The PDK used here is ASAP7 with modified .lib files: the timing, capacitance and power values were changed, while the .lef, .gds and wire RC files are unchanged. All results below are for the modified .lib, and differ from what the original PDK gives.

`src/rtl/instr_queue.sv`:
```
// Instruction queue: DEPTH-entry circular FIFO of IW-bit words that exposes the
// head entry's opcode and address fields, with a sticky overflow flag.
module instr_queue #(
   parameter int IW    = 16,
   parameter int OPW   = 3,
   parameter int AW    = 6,
   parameter int DEPTH = 4
) (
   input  logic                     clk,
   input  logic                     rst,
   input  logic                     ce,
   input  logic                     flush,
   input  logic                     in_valid,
   output logic                     in_ready,
   input  logic [IW-1:0]            in_data,
   output logic                     out_valid,
   input  logic                     out_ready,
   output logic [OPW-1:0]           code_op,
   output logic [AW-1:0]            ADR_RI,
   output logic [$clog2(DEPTH):0]   count,
   output logic                     ovf
);

   localparam int PW = $clog2(DEPTH);
   localparam int CW = PW + 1;

   logic [IW-1:0] mem [DEPTH];
   logic [PW-1:0] wr_ptr;
   logic [PW-1:0] rd_ptr;
   logic [IW-1:0] head;
   logic          head_unused;
   logic          push;
   logic          pop;
   logic          refuse;

   // A full queue refuses a push even if the head is retired in the same cycle.
   assign in_ready  = (count < CW'(DEPTH));
   assign out_valid = (count != '0);

   // Flush masks every other event; nothing happens while ce is low.
   assign push   = ce & ~flush & in_valid & in_ready;
   assign pop    = ce & ~flush & out_valid & out_ready;
   assign refuse = ce & ~flush & in_valid & ~in_ready;

   // Stale storage is masked so an empty queue always shows zero fields.
   assign head        = mem[rd_ptr];
   assign head_unused = ^head;
   assign code_op     = out_valid ? head[IW-1 -: OPW] : '0;
   assign ADR_RI      = out_valid ? head[AW-1:0]      : '0;

   always_ff @(posedge clk) begin
      if (push) begin
         mem[wr_ptr] <= in_data;
      end
   end

   always_ff @(posedge clk or negedge rst) begin
      if (!rst) begin
         wr_ptr <= '0;
         rd_ptr <= '0;
         count  <= '0;
         ovf    <= 1'b0;
      end else if (ce) begin
         if (flush) begin
            wr_ptr <= '0;
            rd_ptr <= '0;
            count  <= '0;
            ovf    <= 1'b0;
         end else begin
            if (push) begin
               wr_ptr <= wr_ptr + PW'(1);
            end
            if (pop) begin
               rd_ptr <= rd_ptr + PW'(1);
            end
            case ({push, pop})
               2'b10:   count <= count + CW'(1);
               2'b01:   count <= count - CW'(1);
               default: count <= count;
            endcase
            if (refuse) begin
               ovf <= 1'b1;
            end
         end
      end
   end

endmodule
```
`config.mk`:
```
export PLATFORM = asap7
export DESIGN_NAME = instr_queue
export DESIGN_NICKNAME = d
export VERILOG_FILES = /design/src/rtl/instr_queue.sv
export SDC_FILE = /design/constraint.sdc
export NUM_CORES = 1
export LEC_CHECK = 0
export BC_NLDM_LIB_FILES = /design/modified/asap7sc7p5t_AO_RVT_FF_nldm_211120.lib /design/modified/asap7sc7p5t_INVBUF_RVT_FF_nldm_220122.lib /design/modified/asap7sc7p5t_OA_RVT_FF_nldm_211120.lib /design/modified/asap7sc7p5t_SIMPLE_RVT_FF_nldm_211120.lib /design/modified/asap7sc7p5t_SEQ_RVT_FF_nldm_220123.lib
export BUFFER_PORTS_ARGS = -buffer_cell BUFx3_ASAP7_75t_R
export CAP_MARGIN = 40
export CELL_PAD_IN_SITES_DETAIL_PLACEMENT = 0
export CELL_PAD_IN_SITES_GLOBAL_PLACEMENT = 2
export CORE_ASPECT_RATIO = 2
export CORE_MARGIN = 1
export CORE_UTILIZATION = 33
export CORNER = BC
export CTS_BUF_LIST = BUFx8_ASAP7_75t_R BUFx16f_ASAP7_75t_R
export CTS_CLUSTER_DIAMETER = 5
export DETAILED_ROUTE_END_ITERATION = 7
export GPL_TIMING_DRIVEN = 0
export PLACE_DENSITY = 0.85
export SYNTH_ARGS = -nofsm -noshare
export SYNTH_HDL_FRONTEND = slang
export SYNTH_SLANG_ARGS = --single-unit
```
`constraint.sdc`:
```
# times in ps, capacitances in fF
create_clock -name clk -period 232 [get_ports clk]
set_input_delay 69.6 -clock clk [delete_from_list [all_inputs] [get_ports clk]]
set_output_delay 69.6 -clock clk [all_outputs]
set_load 1 [all_outputs]
```
`asap7_excerpts/config.mk`:
```
# From asap7/config.mk (excerpt)
# The design's config.mk overrides what is set with ?=.
export DONT_USE_CELLS          = *x1p*_ASAP7* *xp*_ASAP7*
export DONT_USE_CELLS          += SDF* ICG*
export IO_PLACER_H             ?= M4
export IO_PLACER_V             ?= M5
export MIN_ROUTING_LAYER       ?= M2
export MIN_CLK_ROUTING_LAYER   ?= M4
export MAX_ROUTING_LAYER       ?= M7
```
`asap7_excerpts/tech.lef`:
```
# From asap7/lef/asap7_tech_1x_201209.lef (excerpt)
LAYER M2
  TYPE ROUTING ;
  DIRECTION HORIZONTAL ;
  WIDTH 0.018 ;
  PITCH 0.045 0.036 ;
END M2
LAYER M3
  TYPE ROUTING ;
  DIRECTION VERTICAL ;
  PITCH 0.036 ;
  WIDTH 0.018 ;
END M3
LAYER M4
  TYPE ROUTING ;
  DIRECTION HORIZONTAL ;
  PITCH 0.048 ;
  WIDTH 0.024 ;
END M4
LAYER M5
  TYPE ROUTING ;
  DIRECTION VERTICAL ;
  PITCH 0.048 ;
  WIDTH 0.024 ;
END M5
LAYER M6
  TYPE ROUTING ;
  DIRECTION HORIZONTAL ;
  PITCH 0.064 ;
  WIDTH 0.032 ;
END M6
LAYER M7
  TYPE ROUTING ;
  DIRECTION VERTICAL ;
  PITCH 0.064 ;
  WIDTH 0.032 ;
  TYPE ROUTING ;
  DIRECTION VERTICAL ;
END M7
# From asap7/lef/asap7sc7p5t_28_R_1x_220121a.lef (excerpt)
SITE asap7sc7p5t
  CLASS CORE ;
  SIZE 0.054 BY 0.270 ;
END asap7sc7p5t
```
`asap7_excerpts/setRC.tcl`:
```
# From asap7/setRC.tcl (excerpt)
# Resistance in kohm and capacitance in fF, per um of wire. Final timing uses extracted values instead.
set_layer_rc -layer M2 -resistance 4.62311E-02 -capacitance 1.84542E-01
set_layer_rc -layer M3 -resistance 3.63251E-02 -capacitance 1.53955E-01
set_layer_rc -layer M4 -resistance 2.03083E-02 -capacitance 1.89434E-01
set_layer_rc -layer M5 -resistance 1.93005E-02 -capacitance 1.71593E-01
set_layer_rc -layer M6 -resistance 1.18619E-02 -capacitance 1.76146E-01
set_layer_rc -layer M7 -resistance 1.25311E-02 -capacitance 1.47030E-01
set_wire_rc -signal -resistance 3.23151E-02 -capacitance 1.73323E-01
set_wire_rc -clock -resistance 5.13971E-02 -capacitance 1.44549E-01
```
`asap7_excerpts/modified/cells.lib`:
```
/* modified .lib: these are not the original PDK's values */
/* Excerpt of the modified library that the flow read. Cells: for some kinds of gate, the type with
   the most total area after synthesis of the first run. Some cells of the worst setup path after
   synthesis of the first run are included. Some of that path's arcs have their delay table, with
   only the index points near the path's slews and loads. The other tables are samples, cut to their
   first index points. All files have the units and conditions of the first. Everything else is left
   out. */
/* /design/modified/asap7sc7p5t_AO_RVT_FF_nldm_211120.lib (modified) */
library (asap7sc7p5t_AO_RVT_FF_nldm_211120) {
  delay_model : table_lookup;
  capacitive_load_unit (1,ff);
  leakage_power_unit : "1pW";
  time_unit : "1ps";
  voltage_unit : "1V";
  input_threshold_pct_fall : 50;
  input_threshold_pct_rise : 50;
  nom_voltage : 0.77;
  output_threshold_pct_fall : 50;
  output_threshold_pct_rise : 50;
  slew_lower_threshold_pct_fall : 10;
  slew_lower_threshold_pct_rise : 10;
  slew_upper_threshold_pct_fall : 90;
  slew_upper_threshold_pct_rise : 90;
  lu_table_template (delay_template_7x7_x1) {
    variable_1 : input_net_transition;
    variable_2 : total_output_net_capacitance;
  }
  power_lut_template (power_template_7x7_x1) {
    variable_1 : input_transition_time;
    variable_2 : total_output_net_capacitance;
  }
  cell (AO21x1_ASAP7_75t_R) {
    area : 0.08748;
    leakage_power () {
      value : 65.6121;
    }
    pin (Y) {
      direction : output;
      function : "(A1 * A2) + (B)";
      timing () {
        related_pin : "A1";
        timing_sense : positive_unate;
        timing_type : combinational;
        cell_rise (delay_template_7x7_x1) {
          index_1 ("5, 10");
          index_2 ("0.72, 1.44");
          values ( \
            "15.2588, 18.0737", \
            "16.3453, 19.1648" \
          );
        }
      }
      internal_power () {
        related_pin : "B";
        when : "(!A1 * !A2)";
        rise_power (power_template_7x7_x1) {
          index_1 ("5, 10, 20");
          index_2 ("0.72, 1.44, 2.88");
          values ( \
            "0.130791, 0.136944, 0.14228", \
            "0.124511, 0.129574, 0.135097", \
            "0.120834, 0.125424, 0.131256" \
          );
        }
      }
    }
    pin (A1) {
      direction : input;
      capacitance : 0.837011;
    }
    pin (A2) {
      direction : input;
      capacitance : 0.856134;
    }
    pin (B) {
      direction : input;
      capacitance : 0.856525;
    }
  }
}
/* /design/modified/asap7sc7p5t_INVBUF_RVT_FF_nldm_220122.lib (modified) */
library (asap7sc7p5t_INVBUF_RVT_FF_nldm_211120) {
  lu_table_template (delay_template_7x7_x1) {
    variable_1 : input_net_transition;
    variable_2 : total_output_net_capacitance;
  }
  cell (BUFx2_ASAP7_75t_R) {
    area : 0.0729;
    leakage_power () {
      value : 73.9318;
    }
    pin (Y) {
      direction : output;
      function : "A";
      timing () {
        related_pin : "A";
        timing_sense : positive_unate;
        timing_type : combinational;
        cell_fall (delay_template_7x7_x1) {
          index_1 ("10, 20, 40");
          index_2 ("2.88, 5.76, 11.52");
          values ( \
            "24.3156, 29.6541, 39.4394", \
            "28.735, 34.0773, 43.8031", \
            "35.6213, 41.1458, 50.9993" \
          );
        }
      }
    }
    pin (A) {
      direction : input;
      capacitance : 0.617435;
    }
  }
  cell (INVx1_ASAP7_75t_R) {
    area : 0.04374;
    leakage_power () {
      value : 15.6558;
    }
    pin (Y) {
      direction : output;
      function : "!A";
      timing () {
        related_pin : "A";
        timing_sense : negative_unate;
        timing_type : combinational;
        cell_rise (delay_template_7x7_x1) {
          index_1 ("5, 10, 20");
          index_2 ("0.72, 1.44");
          values ( \
            "4.7877, 6.60815", \
            "6.15016, 8.15834", \
            "8.0783, 10.7458" \
          );
        }
      }
    }
    pin (A) {
      direction : input;
      capacitance : 0.635856;
    }
  }
}
/* /design/modified/asap7sc7p5t_OA_RVT_FF_nldm_211120.lib (modified) */
library (asap7sc7p5t_OA_RVT_FF_nldm_211120) {
  lu_table_template (delay_template_7x7_x1) {
    variable_1 : input_net_transition;
    variable_2 : total_output_net_capacitance;
  }
  cell (OA211x2_ASAP7_75t_R) {
    area : 0.11664;
    leakage_power () {
      value : 72.5142;
    }
    pin (Y) {
      direction : output;
      function : "(A1 * B * C) + (A2 * B * C)";
      timing () {
        related_pin : "A2";
        timing_sense : positive_unate;
        timing_type : combinational;
        cell_fall (delay_template_7x7_x1) {
          index_1 ("20, 40");
          index_2 ("1.44, 2.88");
          values ( \
            "37.2634, 41.1643", \
            "45.1567, 49.0258" \
          );
        }
      }
    }
    pin (A1) {
      direction : input;
      capacitance : 0.557401;
    }
    pin (A2) {
      direction : input;
      capacitance : 0.587532;
    }
    pin (B) {
      direction : input;
      capacitance : 0.450128;
    }
    pin (C) {
      direction : input;
      capacitance : 0.460679;
    }
  }
  cell (OA21x2_ASAP7_75t_R) {
    area : 0.10206;
    pin (Y) {
      direction : output;
      function : "(A1 * B) + (A2 * B)";
      timing () {
        related_pin : "A1";
        timing_sense : positive_unate;
        timing_type : combinational;
        cell_fall (delay_template_7x7_x1) {
          index_1 ("10, 20");
          index_2 ("1.44, 2.88");
          values ( \
            "25.2778, 28.7505", \
            "28.3566, 31.8185" \
          );
        }
      }
    }
    pin (A1) {
      direction : input;
      capacitance : 0.636908;
    }
    pin (A2) {
      direction : input;
      capacitance : 0.667945;
    }
    pin (B) {
      direction : input;
      capacitance : 0.655411;
    }
  }
}
/* /design/modified/asap7sc7p5t_SIMPLE_RVT_FF_nldm_211120.lib (modified) */
library (asap7sc7p5t_SIMPLE_RVT_FF_nldm_250407) {
  lu_table_template (delay_template_7x7) {
    variable_1 : input_net_transition;
    variable_2 : total_output_net_capacitance;
  }
  power_lut_template (power_template_7x7) {
    variable_1 : input_transition_time;
    variable_2 : total_output_net_capacitance;
  }
  cell (AND4x1_ASAP7_75t_R) {
    area : 0.10206;
    cell_leakage_power : 46.2452;
    leakage_power () {
      value : 46.2452;
    }
    pin (Y) {
      direction : output;
      function : "(A * B * C * D)";
      timing () {
        related_pin : "A";
        timing_sense : positive_unate;
        timing_type : combinational;
        cell_rise (delay_template_7x7) {
          index_1 ("5, 10, 20");
          index_2 ("0.72, 1.44, 2.88");
          values ( \
            "19.986, 23.0156, 28.1012", \
            "21.2015, 24.2297, 29.3026", \
            "23.9223, 26.9367, 31.9942" \
          );
        }
      }
    }
    pin (A) {
      direction : input;
      capacitance : 0.637862;
    }
    pin (B) {
      direction : input;
      capacitance : 0.595443;
    }
    pin (C) {
      direction : input;
      capacitance : 0.593748;
    }
    pin (D) {
      direction : input;
      capacitance : 0.611154;
    }
  }
  cell (FAx1_ASAP7_75t_R) {
    area : 0.20412;
    cell_leakage_power : 98.8924;
    leakage_power () {
      value : 98.8924;
    }
    pin (CON) {
      direction : output;
      function : "(!A * !B) + (!A * !CI) + (!B * !CI)";
      timing () {
        related_pin : "A";
        timing_sense : negative_unate;
        timing_type : combinational;
        cell_rise (delay_template_7x7) {
          index_1 ("5, 10, 20");
          index_2 ("0.72, 1.44");
          values ( \
            "11.3773, 14.4391", \
            "12.4743, 15.5463", \
            "14.481, 17.5529" \
          );
        }
      }
    }
    pin (SN) {
      direction : output;
      function : "(A * B * !CI) + (A * !B * CI) + (!A * B * CI) + (!A * !B * !CI)";
    }
    pin (A) {
      direction : input;
      capacitance : 2.41107;
    }
    pin (B) {
      direction : input;
      capacitance : 2.64554;
    }
    pin (CI) {
      direction : input;
      capacitance : 1.94852;
    }
  }
  cell (NAND2x1_ASAP7_75t_R) {
    area : 0.08748;
    cell_leakage_power : 54.7671;
    leakage_power () {
      value : 54.7671;
    }
    pin (Y) {
      direction : output;
      function : "(!A) + (!B)";
      timing () {
        related_pin : "A";
        timing_sense : negative_unate;
        timing_type : combinational;
        cell_rise (delay_template_7x7) {
          index_1 ("5, 10");
          index_2 ("0.72, 1.44");
          values ( \
            "7.13454, 8.97662", \
            "8.64246, 10.4955" \
          );
        }
      }
      internal_power () {
        related_pin : "B";
        rise_power (power_template_7x7) {
          index_1 ("5, 10, 20");
          index_2 ("0.72, 1.44, 2.88");
          values ( \
            "0.217553, 0.237856, 0.256433", \
            "0.198421, 0.216036, 0.236525", \
            "0.191658, 0.202196, 0.216333" \
          );
        }
      }
    }
    pin (A) {
      direction : input;
      capacitance : 1.14372;
    }
    pin (B) {
      direction : input;
      capacitance : 1.14538;
    }
  }
  cell (NOR2x1_ASAP7_75t_R) {
    area : 0.08748;
    cell_leakage_power : 19.2666;
    leakage_power () {
      value : 19.2666;
    }
    pin (Y) {
      direction : output;
      function : "(!A * !B)";
      timing () {
        related_pin : "A";
        timing_sense : negative_unate;
        timing_type : combinational;
        cell_rise (delay_template_7x7) {
          index_1 ("5, 10, 20");
          index_2 ("0.72, 1.44");
          values ( \
            "5.62883, 7.19599", \
            "6.63989, 8.25707", \
            "7.94246, 9.87059" \
          );
        }
      }
    }
    pin (A) {
      direction : input;
      capacitance : 1.41627;
    }
    pin (B) {
      direction : input;
      capacitance : 1.43545;
    }
  }
  cell (OR3x2_ASAP7_75t_R) {
    area : 0.10206;
    cell_leakage_power : 106.624;
    leakage_power () {
      value : 106.624;
    }
    pin (Y) {
      direction : output;
      function : "(A) + (B) + (C)";
      timing () {
        related_pin : "A";
        timing_sense : positive_unate;
        timing_type : combinational;
        cell_rise (delay_template_7x7) {
          index_1 ("5, 10");
          index_2 ("1.44, 2.88, 5.76");
          values ( \
            "11.224, 13.39, 17.2978", \
            "12.7137, 14.8775, 18.7942" \
          );
        }
      }
    }
    pin (A) {
      direction : input;
      capacitance : 0.883671;
    }
    pin (B) {
      direction : input;
      capacitance : 0.827731;
    }
    pin (C) {
      direction : input;
      capacitance : 0.868601;
    }
  }
  cell (TIEHIx1_ASAP7_75t_R) {
    area : 0.04374;
    cell_leakage_power : 0.778361;
    leakage_power () {
      value : 0.778361;
    }
    pin (H) {
      direction : output;
      function : "1";
    }
  }
  cell (XNOR2x2_ASAP7_75t_R) {
    area : 0.16038;
    cell_leakage_power : 67.9206;
    leakage_power () {
      value : 67.9206;
    }
    pin (Y) {
      direction : output;
      function : "(A * B) + (!A * !B)";
      timing () {
        related_pin : "A";
        timing_sense : non_unate;
        timing_type : combinational;
        cell_rise (delay_template_7x7) {
          index_1 ("5, 10, 20");
          index_2 ("1.44, 2.88");
          values ( \
            "21.3574, 23.6928", \
            "22.5474, 24.8884", \
            "24.6303, 26.9683" \
          );
        }
      }
    }
    pin (A) {
      direction : input;
      capacitance : 0.974016;
    }
    pin (B) {
      direction : input;
      capacitance : 0.912906;
    }
  }
}
/* /design/modified/asap7sc7p5t_SEQ_RVT_FF_nldm_220123.lib (modified) */
library (asap7sc7p5t_SEQ_RVT_FF_nldm_220123) {
  lu_table_template (delay_template_7x7) {
    variable_1 : input_net_transition;
    variable_2 : total_output_net_capacitance;
  }
  power_lut_template (passive_power_template_7x1) {
    variable_1 : input_transition_time;
  }
  cell (DFFASRHQNx1_ASAP7_75t_R) {
    area : 0.37908;
    pin (QN) {
      direction : output;
      function : "IQN";
      timing () {
        related_pin : "CLK";
        timing_sense : non_unate;
        timing_type : rising_edge;
        cell_fall (delay_template_7x7) {
          index_1 ("5, 10");
          index_2 ("0.72, 1.44");
          values ( \
            "31.7745, 35.1834", \
            "33.1075, 36.5208" \
          );
        }
      }
    }
    pin (CLK) {
      direction : input;
      capacitance : 0.62894;
    }
    pin (D) {
      direction : input;
      capacitance : 0.779286;
    }
    pin (RESETN) {
      direction : input;
      capacitance : 1.00364;
    }
    pin (SETN) {
      direction : input;
      capacitance : 1.45558;
    }
    ff (IQN,IQNN) {
      clear : "!SETN";
      clocked_on : "CLK";
      next_state : "!D";
      preset : "!RESETN";
    }
  }
  cell (DFFHQNx1_ASAP7_75t_R) {
    area : 0.2916;
    leakage_power () {
      value : 94.9397;
    }
    pin (QN) {
      direction : output;
      function : "IQN";
    }
    pin (CLK) {
      direction : input;
      capacitance : 0.652512;
      internal_power () {
        when : "(!D * !QN)";
        fall_power (passive_power_template_7x1) {
          index_1 ("5, 10, 20");
          values ( \
            "0.773734, 0.767489, 0.76193" \
          );
        }
      }
    }
    pin (D) {
      direction : input;
      capacitance : 0.776687;
    }
    ff (IQN,IQNN) {
      clocked_on : "CLK";
      next_state : "!D";
    }
  }
}
```
Results with the modified .lib:
# ---- Word level (Yosys, flattened, before mapping)
# Memories as Yosys holds them, arrays and structs flattened.
# Cells that the tools add are included.
dict set report totals {
  regBits 8
  mem_bits_rw 64
  in_bits 22
  wordCells 41
  mem_count 1
}
# memory depth word_bits read_ports rd_clocked_by_memory_dff write_ports line_no
set memory_table {}
lappend memory_table {mem 4 16 1 0 1 27} ;# logic [IW-1:0] mem [DEPTH];
dict set report op_classes {
  add_sub_neg 4
  n_lt_le_gt_ge 1
  eq_ne 2
  n_mux 12
  n_bitwise 8
  n_reduce_logical 9
}
# operator count
set ops {}
lappend ops {{$mux 2} 4}
lappend ops {{$reduce_and 2->1} 4}
lappend ops {{$and 1x1->1} 6}
lappend ops {{$mux 3} 2}
lappend ops {{$mux 6} 1}
lappend ops {{$pmux 3 s2} 1}
lappend ops {{$reduce_bool 2->1} 3}
lappend ops {{$reduce_bool 3->1} 2}
lappend ops {{$add 2x1->2 const B} 2}
lappend ops {{$mux 1} 4}
lappend ops {{$add 3x1->3 const B} 1}
lappend ops {{$lt 3x3->1 const B} 1}
lappend ops {{$sub 3x1->3 const B} 1}
lappend ops {{$eq 2x1->1 const B} 1}
lappend ops {{$eq 2x2->1 const B} 1}
lappend ops {{$not 1->1} 2}

# ---- Depth between registers and ports, before layout
# Gate-level depths: netlist of the first run.
dict set report depth {
  depth_word 7
  depth_mapped 9
  mapped_depth_nobuf 8
}

# ---- Least setup slack after synthesis of the first run
# OpenSTA, ideal clock, no wires.
dict set report synth_path {
  kind {reg2out}
  startpoint {register rd_ptr[1]}
  endpoint {output port ADR_RI[0]}
  t_arrival_ps 175.6
  path_slack_ps -13.2
  path_stages_with_launch 5
  cell_sequence {DFFASRHQNx1 -> BUFx2 -> BUFx2 -> OA211x2 -> OA21x2}
}
dict set report synth_between {
  elab_chain_len 2
}
# element line_no
set synth_lines {}
lappend synth_lines {{start, declared} 29} ;# logic [PW-1:0] rd_ptr;
lappend synth_lines {{start signal, assigned} 74} ;# rd_ptr <= rd_ptr + PW'(1);
lappend synth_lines {{$mem_v2 4x16} n/a}
lappend synth_lines {{$mux 6} 49} ;# assign ADR_RI = out_valid ? head[AW-1:0] : '0;
lappend synth_lines {{end, declared} 19} ;# output logic [AW-1:0] ADR_RI,
# No other way between the ends.

# ---- Worst setup path after layout of the first run
dict set report layout_path {
  startpoint {register rd_ptr[1]}
  endpoint {output port ADR_RI[2]}
}
# The elaborated chain is that of the path after synthesis.

# ---- The excerpt's cells in the synthesized netlist of the first run
# cell_type count total_area_um2
set synth_cell_usage {}
lappend synth_cell_usage {DFFHQNx1 36 10.498}
lappend synth_cell_usage {DFFASRHQNx1 8 3.033}
lappend synth_cell_usage {NAND2x1 34 2.974}
lappend synth_cell_usage {AO21x1 30 2.624}
lappend synth_cell_usage {OA211x2 19 2.216}
lappend synth_cell_usage {AND4x1 21 2.143}
lappend synth_cell_usage {OA21x2 19 1.939}
lappend synth_cell_usage {INVx1 26 1.137}
lappend synth_cell_usage {BUFx2 14 1.021}
lappend synth_cell_usage {NOR2x1 10 0.875}
lappend synth_cell_usage {XNOR2x2 3 0.481}
lappend synth_cell_usage {FAx1 1 0.204}
lappend synth_cell_usage {OR3x2 2 0.204}
lappend synth_cell_usage {TIEHIx1 1 0.044}
lappend synth_cell_usage {{types not in the excerpt (12)} 19 2.362}
lappend synth_cell_usage {{all cells} 243 31.755}

# ---- Cell delays on the worst setup path before layout of the first run
# OpenSTA, ideal clock, no wires.
dict set report synth_launch {
  kind {reg2out}
  launch_clk_at_ps 0.0
}
# cell_type arc edges in_slew_ps fanout load_cap_fF cell_delay_ps out_arrival_ps
set synth_path_arcs {}
lappend synth_path_arcs {DFFASRHQNx1 CLK->QN rise->fall 0.0 2 1.23 32.9 32.9}
lappend synth_path_arcs {BUFx2 A->Y fall->fall 15.4 10 10.10 39.4 72.3}
lappend synth_path_arcs {BUFx2 A->Y fall->fall 39.2 10 5.78 40.9 113.2}
lappend synth_path_arcs {OA211x2 A2->Y fall->fall 25.6 1 0.64 37.3 150.5}
lappend synth_path_arcs {OA21x2 A1->Y fall->fall 12.9 1 1.00 25.1 175.6}
dict set report synth_path_end {
  t_arrival_ps 175.6
  t_required_ps 162.4
  path_slack_ps -13.2
}

Results with the modified .lib:
==> reports/qor.yml, run 1 <==
synth.yosys.seq_area_share: 0.426
total_wire_length_um: 711
number_of_global_route_vias_before_repair: 2228
ys_seq_elements: 44
post-route-period-util: 1.31
timing.max_slew.rel_slack: 0.828
r2r_start: "count[2]$_DFFE_PN0P_"
start_kind: "flop"
critPathMostFrequentCell: "BUFx6f_ASAP7_75t_R"
insertedDiodeCount: 0
io_buffers: 29
synth.cell_area_um2: 31.8
cellInternalPower_uw: 1050
p_clk_frac: 0.158
worstSetupStartpoint: "rd_ptr[1]$_DFFE_PN0P_"
combPwrFrac: 0.470
setup_tns_ps: -641
ios: 37
routed_wirelength_normalized_by_instance_count_um: 1.80
wl_m2_um: 266
overall_die_width_um: 8.94
drt_pre_antenna_iters: 3
drv.max_cap_violation_count: 0
worst_slew_pin_slew_ps: 54.9
clock_tree.htree_level_count: 2
ant_nets: 0
final-setup-viol-count: 10
timing.setup.critical_path_class: "flop to primary output"
die_area_um2: 142
detail_route.drc_violations: 0
core.rowCount: 51
dp_slack_ps: -33.8
avgSynthCellArea_um2: 0.131
sequential_power_share: 0.372
min-delay-path-class: "input port to async pin"
cpMaxStageDelayCell: "DFFASRHQNx1_ASAP7_75t_R"
post_synth_inst_count: 243
synth.yosys.warnings: 1
failing_checks: "negative setup slack"
outcome: "complete, but fails checks"
dp_hpwl_um: 479
synth_cell_types: 26
critical_path_peak_fanout: 10
max_slew_violations: 0
crit_chain: "BUFx6f > BUFx6f > OA211x2 > OA21x2 > BUFx3"
worst_clock_skew_ps: 2.99
gr-usage-all-layers: 0.0645
layout_setup_ws_ps: -71.7
critical_path_required_ps: 162
finalNetCount: 315
die_h_um: 15.9
clk_transition_reported_paths_ps: 20
wl_m3_um: 374
vias: 2310
rsz0062_at_grt: "yes"
area_delta_synth_final_pct: 24.9
floorplan_core_area_um2: 94.4
vias_per_cell: 5.85
pin_count_of_the_biggest_net_entering_global_routing: 14
timing.critical_path.arrival_ps: 234
detailedRoute.firstIterationViolations: 41
final.min_clock_period_ps: 304
cts_made_buffers: 5
timing_hold_violations_final: 0
clkLatencyLatePin_ps: 55
p_switching_uw: 479
fmax_mhz: 3290
power.static_leakage_uw: 0.0185
cts_sinks: 44
place_congestion: 0.526
critPathTopFamily: "buffers and inverters"
post_route_cells_drive_above_1_share: 0.369
cp_num_buf_inv: 3
cts_tree: "built"
final_common_cell: "DFFHQNx1_ASAP7_75t_R"
m4_wirelength_um: 43
max-vdd-ir-drop_mv: 5.62
cellPowerDensity_nw_per_um2: 38600
swShare: 0.313
start_util: 0.336
final_cell_mix: "DFFHQNx1_ASAP7_75t_R, NAND2x1_ASAP7_75t_R, BUFx3_ASAP7_75t_R"
root_buffer: "BUFx8_ASAP7_75t_R"
gr-total-overflow: 0
worst_path_largest_cell_delay_ps: 42
clk_path_buf_depth: 2
crit_end_element: "primary output"
grt_pass1_wl_mm: 1.09
-- metrics by stage --
step	util	instance area, um2	hold WS [ps]	power [uW]	instances
2_1_floorplan	-	32.1	44.1	1080	250
3_3_place_gp	0.398	37.6	45.1	1260	381
3_5_place_dp	0.398	37.6	45.3	1270	381
4_1_cts	0.420	39.7	17.5	1540	395
5_1_grt	0.420	39.7	16.3	1580	395
6_report	0.420	39.7	17.5	1530	395
-- logic make-up after synthesis --
group / count (synthesis) / synth area share
and+or+nand+nor: 76 / 0.222
buffers and inverters: 46 / 0.0983
xor gates and xnor gates: 3 / 0.0152
adders and majority gates: 1 / 0.00643
other: 1 / 0.00138
DFF: 44 / 0.426
AOI/OAI and AO/OA: 72 / 0.230
-- power groups by stage --
stage / sequential [uW] / combinational (uW) / clock [uW]
after floorplan: 590 / 494 / 0
after global placement: 595 / 666 / 0
after detailed placement: 598 / 670 / 0
after CTS: 571 / 725 / 244
after global routing: 577 / 750 / 252
final: 570 / 721 / 242
-- cell type report --
| type | count | area [um2] |
|---|---|---|
| Clock inverter | 3 | 0.219 |
| Sequential cell | 44 | 13.5 |
| Tie cell | 8 | 0.350 |
| Tap cell | 102 | 2.97 |
| Clock buffer | 5 | 0.875 |
| Inverter | 28 | 1.28 |
| Multi-Input combinational cell | 152 | 15.1 |
| Timing Repair Buffer | 35 | 3.24 |
| Fill cell | 490 | 54.8 |
| Buffer | 18 | 2.14 |
-- flip-flops by register name, summed over array words and instances, names as in the netlist --
register / cells
rd_ptr: 2
ovf: 1
count: 3
mem: 36
wr_ptr: 2
-- timing repair --
item	in CTS	in global routing
setup buffers	6	0
gates resized for setup	11	0
hold buffers	0	0
gates cloned	0	0
setup endpoints to repair	11	10
pin swaps	3	0
endpoints found under the hold margin	0	0
-- synth_stat cells (all sizes together) --
| master | count | area share |
|---|---|---|
| AND4 | 21 | 0.067 |
| DFFHQN | 36 | 0.33 |
| INV | 28 | 0.040 |
| OA21 | 19 | 0.061 |
| FA | 1 | 0.0064 |
| AOI211 | 1 | 0.0055 |
| OAI21 | 1 | 0.0037 |
| NAND2 | 34 | 0.094 |
| DFFASRHQN | 8 | 0.096 |
| AND2 | 2 | 0.0055 |
| TIEHI | 1 | 0.0014 |
| XNOR2 | 3 | 0.015 |
| BUF | 18 | 0.058 |
| OA211 | 19 | 0.070 |
| AND3 | 4 | 0.011 |
| NAND3 | 1 | 0.0051 |
| AO221 | 1 | 0.0046 |
| AO21 | 31 | 0.086 |
| NOR2 | 10 | 0.028 |
| OR3 | 4 | 0.012 |
-- worst paths after layout --
| check | end | slack, ps | depth (start not counted) |
|---|---|---|---|
| min | count[1]$_DFFE_PN0P_ | 18 | 1 |
| min in group clk | mem[0][2]$_DFFE_PP_ | 40 | 2 |
| max reg2reg | mem[1][0]$_DFFE_PP_ | 6 | 7 |
| max in group asynchronous | rd_ptr[0]$_DFFE_PN0P_ | 204 | 1 |
| min reg2reg | mem[2][4]$_DFFE_PP_ | 45 | 2 |
| max | ADR_RI[2] | -72 | 5 |
-- per-layer routing --
layer | up-vias | global-route usage | part of all wire
M5 | 0 | 0.0246 | 0.037
M1 | 914 | - | -
M6 | 0 | 0 | 0
M4 | 23 | 0.0181 | 0.060
M3 | 105 | 0.143 | 0.53
M2 | 1268 | 0.127 | 0.37
M7 | - | 0 | 0
Note: power is estimated with default switching activity, not from simulation.
==> inputs of run 2 (changes only) <==
==> constraint.sdc (replaced) <==
# times in ps, capacitances in fF
create_clock -name clk -period 232 [get_ports clk]
set_input_delay 46.4 -clock clk [delete_from_list [all_inputs] [get_ports clk]]
set_output_delay 46.4 -clock clk [all_outputs]
set_load 0.5 [all_outputs]
Results with the modified .lib:
==> reports/qor.yml, run 2 (synthesis gave the netlist of run 1 again) <==
outcome: "complete, but fails checks"  # unchanged
failing_checks: "negative setup slack"  # unchanged
layout_top_registers: "mem (36), count (3)"  # unchanged
ios: 37  # unchanged
detailedRoute.firstIterationViolations: 38  # was 41
final.min_clock_period_ps: 283  # was 304 ps
crit_end_element: "primary output"  # unchanged
drt_pre_antenna_iters: 4  # was 3
min-delay-path-class: "input port to async pin"  # unchanged
die_area_um2: 142  # unchanged
globalRoutem2Util: 0.136  # was 0.127
start_kind: "flop"  # unchanged
worst_clock_skew_ps: 2.76  # was 2.99 ps
cts_sinks: 44  # unchanged
clkLatencyLatePin_ps: 55  # about the same
post-route-period-util: 1.22  # was 1.31
numPlacedInstances: 381  # unchanged
critical_path_required_ps: 186  # was 162 ps
vias: 2323  # was 2310
finalNetCount: 318  # was 315
clock_tree.htree_level_count: 2  # unchanged
max-vdd-ir-drop_mv: 6.66  # was 5.62 mV
io_buffers: 29  # unchanged
global_route_m4_usage: 0.0184  # was 0.0181
core.rowCount: 51  # unchanged
final_common_cell: "BUFx3_ASAP7_75t_R"  # was DFFHQNx1_ASAP7_75t_R
routed_wirelength_normalized_by_instance_count_um: 1.85  # was 1.80 um
timing.setup.critical_path_class: "flop to primary output"  # unchanged
rsz0062_at_grt: "yes"  # unchanged
setup_tns_ps: -447  # was -641 ps
max_slew_violations: 0  # unchanged
timing.max_slew.rel_slack: 0.822  # was 0.828
worst_slew_pin_slew_ps: 57.0  # was 54.9 ps
fmax_mhz: 3540  # was 3290 MHz
detail_route.drc_violations: 0  # unchanged
final-setup-viol-count: 9  # was 10
area_delta_synth_final_pct: 27.7  # was 24.9%
place_congestion: 0.507  # was 0.526
clk_transition_reported_paths_ps: 21  # was 20 ps
power.static_leakage_uw: 0.0189  # was 0.0185 uW
timing.hold.ws_ps: 11.6  # was 17.5 ps
layout_setup_ws_ps: -50.8  # was -71.7 ps
insertedDiodeCount: 0  # unchanged
timing_hold_violations_final: 0  # unchanged
timing.critical_path.arrival_ps: 236  # was 234 ps
cts_made_buffers: 5  # unchanged
drv.max_cap_violation_count: 0  # unchanged
largest_register_ffs: 36  # unchanged
floorplan_core_area_um2: 94.4  # unchanged
cts_tree: "built"  # unchanged
final_cell_count_no_fill: 398  # was 395
vias_per_cell: 5.84  # was 5.85
gr-total-overflow: 0  # unchanged
count_of_fill_cells_added_during_filler_insertion: 499  # was 490
registers.top_by_ff_count: "mem"  # unchanged
ant_nets: 0  # unchanged
critical_path_peak_fanout: 8  # was 10
start_util: 0.336  # unchanged
total_wire_length_um: 738  # was 711 um
rrSetupSlack_ps: 7  # was 6 ps
dp_hpwl_um: 480  # was 479 um
dp_slack_ps: -29.2  # was -33.8 ps
grt.m3_usage: 0.146  # was 0.143
final_cell_mix: "BUFx3_ASAP7_75t_R, DFFHQNx1_ASAP7_75t_R, NAND2x1_ASAP7_75t_R"  # was DFFHQNx1_ASAP7_75t_R, NAND2x1_ASAP7_75t_R, BUFx3_ASAP7_75t_R
die_h_um: 15.9  # unchanged
pin_count_of_the_biggest_net_entering_global_routing: 16  # was 14
overall_die_width_um: 8.94  # unchanged
number_of_global_route_vias_before_repair: 2273  # was 2228
post_route_cells_drive_above_1_share: 0.378  # was 0.369
busiest_layer: "M3"  # unchanged
gr-usage-all-layers: 0.0668  # was 0.0645
cellPowerDensity_nw_per_um2: 38800  # was 38600 nW/um2
grt_pass1_wl_mm: 1.14  # was 1.09 mm
clk_path_buf_depth: 2  # unchanged
root_buffer: "BUFx8_ASAP7_75t_R"  # unchanged
run 2: critical path, stage by stage, from the launching register on:
cell and delay (ps):
DFFASRHQNx1_ASAP7_75t_R 43, BUFx6f_ASAP7_75t_R 28, BUFx3_ASAP7_75t_R 23, NAND2x1_ASAP7_75t_R 6, OA211x2_ASAP7_75t_R 36, OA21x2_ASAP7_75t_R 26, BUFx3_ASAP7_75t_R 18
run 2: metal layers:
| layer | vias to the layer above | share of wire | routed length (um) |
|---|---|---|---|
| M7 | - | 0 | 0 |
| M6 | 0 | 0 | 0 |
| M5 | 0 | 0.034 | 25 |
| M4 | 22 | 0.062 | 46 |
| M3 | 106 | 0.53 | 394 |
| M2 | 1275 | 0.37 | 271 |
| M1 | 920 | - | - |
run 2: cell type report:
| type | count | area [um2] | share of cell area |
|---|---|---|---|
| clock inverters | 2 | 0.642 | 0.0158 |
| tie cells | 8 | 0.350 | 0.00863 |
| multi-input cells | 152 | 15.1 | 0.371 |
| repair buffers | 38 | 3.43 | 0.0845 |
| inverters | 28 | 1.28 | 0.0316 |
| plain buffers | 18 | 2.08 | 0.0514 |
| well taps | 102 | 2.97 | 0.0734 |
| clock buffers | 6 | 1.20 | 0.0295 |
| flip-flops and latches | 44 | 13.5 | 0.334 |
run 2: through the flow:
stage / cell area (um2) / util / total power [uW]
after floorplan: 32.1 / - / 1070
after global placement: 37.6 / 0.398 / 1250
after detailed placement: 37.6 / 0.398 / 1250
after CTS: 40.4 / 0.428 / 1580
after global routing: 40.5 / 0.429 / 1620
final: 40.5 / 0.429 / 1570
run 2: worst paths after layout:
path                                            start                     to  depth (start not counted)
worst min register to register    mem[2][5]$_DFFE_PP_    mem[2][5]$_DFFE_PP_                          2
max in group asynchronous                         rst  wr_ptr[0]$_DFFE_PN0P_                          2
worst max-delay path            rd_ptr[1]$_DFFE_PN0P_             code_op[1]                          6
worst max register to register   count[2]$_DFFE_PN0P_    mem[1][2]$_DFFE_PP_                          7
min in group clk                          in_data[15]   mem[0][15]$_DFFE_PP_                          2
worst min-delay path                              rst   count[1]$_DFFE_PN0P_                          2
run 2: timing repair:
| item | CTS | global route |
|---|---|---|
| setup buffers | 6 | 2 |
| setup endpoints to repair | 11 | 9 |
| gates resized for setup | 11 | 0 |
| pin swaps | 1 | 1 |
| hold buffers | 1 | 0 |
| endpoints found under the hold margin | 8 | 0 |
run 2: power by group:
| group | internal, uW | total [uW] | switching [uW] |
|---|---|---|---|
| registers | 490 | 570 | 80.0 |
| clock network | 173 | 304 | 132 |
| logic | 429 | 699 | 271 |
==> inputs of run 3 (changes only) <==
SKIP_CTS_REPAIR_TIMING = 1   (was default)
Results with the modified .lib:
==> reports/qor.yml, run 3 (synthesis gave the netlist of run 1 again) <==
place_congestion: 0.507  # unchanged
ant_nets: 0  # unchanged
vias: 2330  # was 2323
wl_m3_um: 388  # was 394 um
detailedRoute.firstIterationViolations: 29  # was 38
clk_transition_reported_paths_ps: 21  # about the same
number_of_global_route_vias_before_repair: 2228  # was 2273
final_cell_count_no_fill: 400  # was 398
critical_path_required_ps: 186  # about the same
start_kind: "flop"  # unchanged
crit_end_element: "primary output"  # unchanged
cpMaxStageDelayCell: "DFFASRHQNx1_ASAP7_75t_R"  # unchanged
final-setup-viol-count: 9  # unchanged
critical_path_peak_fanout: 8  # unchanged
cellPowerDensity_nw_per_um2: 39000  # was 38800 nW/um2
m4_wirelength_um: 50  # was 46 um
max-vdd-ir-drop_mv: 6.57  # was 6.66 mV
fmax_mhz: 3510  # was 3540 MHz
rsz0062_at_grt: "yes"  # unchanged
total_wire_length_um: 728  # was 738 um
count_of_fill_cells_added_during_filler_insertion: 497  # was 499
final.min_clock_period_ps: 285  # was 283 ps
multiInputGateArea_um2: 15.1  # unchanged
overall_die_width_um: 8.94  # unchanged
post-route-period-util: 1.23  # was 1.22
pin_count_of_the_biggest_net_entering_global_routing: 16  # unchanged
start_util: 0.336  # unchanged
final_common_cell: "BUFx3_ASAP7_75t_R"  # unchanged
drv.max_cap_violation_count: 0  # unchanged
numPlacedInstances: 381  # unchanged
failing_checks: "negative setup slack"  # unchanged
critPathMostFrequentCell: "BUFx6f_ASAP7_75t_R"  # was BUFx3_ASAP7_75t_R
timing_hold_violations_final: 0  # unchanged
area_delta_synth_final_pct: 29.4  # was 27.7%
registers.top_by_ff_count: "mem"  # unchanged
drt_pre_antenna_iters: 2  # was 4
io_buffers: 29  # unchanged
power.static_leakage_uw: 0.0196  # was 0.0189 uW
worst_clock_skew_ps: 2.71  # was 2.76 ps
clock_tree.htree_level_count: 2  # unchanged
wl_m2_um: 264  # was 271 um
highest-signal-layer: "M5"  # unchanged
max_slew_violations: 0  # unchanged
cts_made_buffers: 5  # unchanged
final_cell_mix: "BUFx3_ASAP7_75t_R, DFFHQNx1_ASAP7_75t_R, NAND2x1_ASAP7_75t_R"  # unchanged
insertedDiodeCount: 0  # unchanged
detail_route.drc_violations: 0  # unchanged
cp_num_buf_inv: 3  # unchanged
clkLatencyLatePin_ps: 55  # about the same
core.rowCount: 51  # unchanged
crit_chain: "BUFx6f > BUFx6f > NAND2x1 > OA211x2 > OA21x2 > BUFx3"  # was BUFx6f > BUFx3 > NAND2x1 > OA211x2 > OA21x2 > BUFx3
gr-usage-all-layers: 0.0659  # was 0.0668
finalNetCount: 320  # was 318
layout_setup_ws_ps: -52.5  # was -50.8 ps
post_route_cells_drive_above_1_share: 0.383  # was 0.378
dp_hpwl_um: 480  # unchanged
critPathTopFamily: "buffers and inverters"  # unchanged
floorplan_core_area_um2: 94.4  # unchanged
final_util: 0.435  # was 0.429
grt_pass1_wl_mm: 1.13  # was 1.14 mm
register_area_um2: 13.5  # unchanged
worst_path_largest_cell_delay_ps: 42  # was 43 ps
vias_per_cell: 5.83  # was 5.84
gr-total-overflow: 0  # unchanged
timing.critical_path.arrival_ps: 238  # was 236 ps
cts_tree: "built"  # unchanged
largest_register_ffs: 36  # unchanged
outcome: "complete, but fails checks"  # unchanged
clk_path_buf_depth: 2  # unchanged
timing.setup.critical_path_class: "flop to primary output"  # unchanged
cts_sinks: 44  # unchanged
root_buffer: "BUFx8_ASAP7_75t_R"  # unchanged
timing.max_slew.rel_slack: 0.821  # was 0.822
routed_wirelength_normalized_by_instance_count_um: 1.82  # was 1.85 um
die_h_um: 15.9  # unchanged
die_area_um2: 142  # unchanged
timing.hold.ws_ps: 12.0  # was 11.6 ps
min-delay-path-class: "input port to async pin"  # unchanged
worst_slew_pin_slew_ps: 57.2  # was 57.0 ps
layout_top_registers: "mem (36), count (3)"  # unchanged
ios: 37  # unchanged
run 3: cell count changes in the layout (fill, tap and decap cells not counted), sizes merged:
cell  delta
BUF      +2
run 3: final cells by class:
class / count / area share
Sequential cell: 44 / 0.329
Tap cell: 102 / 0.0724
Timing Repair Buffer: 41 / 0.0912
Inverter: 28 / 0.0312
Buffer: 17 / 0.0564
Multi-Input combinational cell: 152 / 0.366
Clock buffer: 6 / 0.0291
Tie cell: 8 / 0.00851
Clock inverter: 2 / 0.0156
run 3: through the flow:
stage | worst slack, ps | instance area (um2) | TNS [ps] | power (uW)
3_5_place_dp | -29.2 | 37.6 | -270 | 1250
6_report | -52.5 | 41.1 | -453 | 1600
3_3_place_gp | -29.1 | 37.6 | -263 | 1250
5_1_grt | -59.9 | 41.1 | -546 | 1650
4_1_cts | -90.7 | 39.4 | -848 | 1550
2_1_floorplan | 5.19 | 32.1 | 0 | 1070
run 3: per-layer routing:
layer / track usage / up-vias
M4: 0.0184 / 19
M2: 0.133 / 1283
M6: 0 / 0
M5: 0.0229 / 0
M1: - / 924
M7: 0 / -
M3: 0.145 / 104
run 3: final timing paths:
check / from / end / slack (ps) / cells after the start
max: rd_ptr[1]$_DFFE_PN0P_ / code_op[2] / -53 / 6
min: rst / count[1]$_DFFE_PN0P_ / 12 / 2
max reg2reg: count[2]$_DFFE_PN0P_ / mem[0][0]$_DFFE_PP_ / 0.9 / 8
min reg2reg: mem[2][15]$_DFFE_PP_ / mem[2][15]$_DFFE_PP_ / 46 / 2
max in group asynchronous: rst / rd_ptr[1]$_DFFE_PN0P_ / 209 / 2
min in group clk: in_data[15] / mem[0][15]$_DFFE_PP_ / 14 / 2
run 3: worst reg2reg max path, delay by kind of cell (launching register included):
family	cells	stage delay (ps)
buf+inv	4	102
simple gates	3	59
flops	1	48
compound gates	1	23
run 3: report_power, final:
part	internal (uW)	switching (uW)
Sequential	490	83.5
Clock	173	132
Combinational	454	271
Total	1120	486
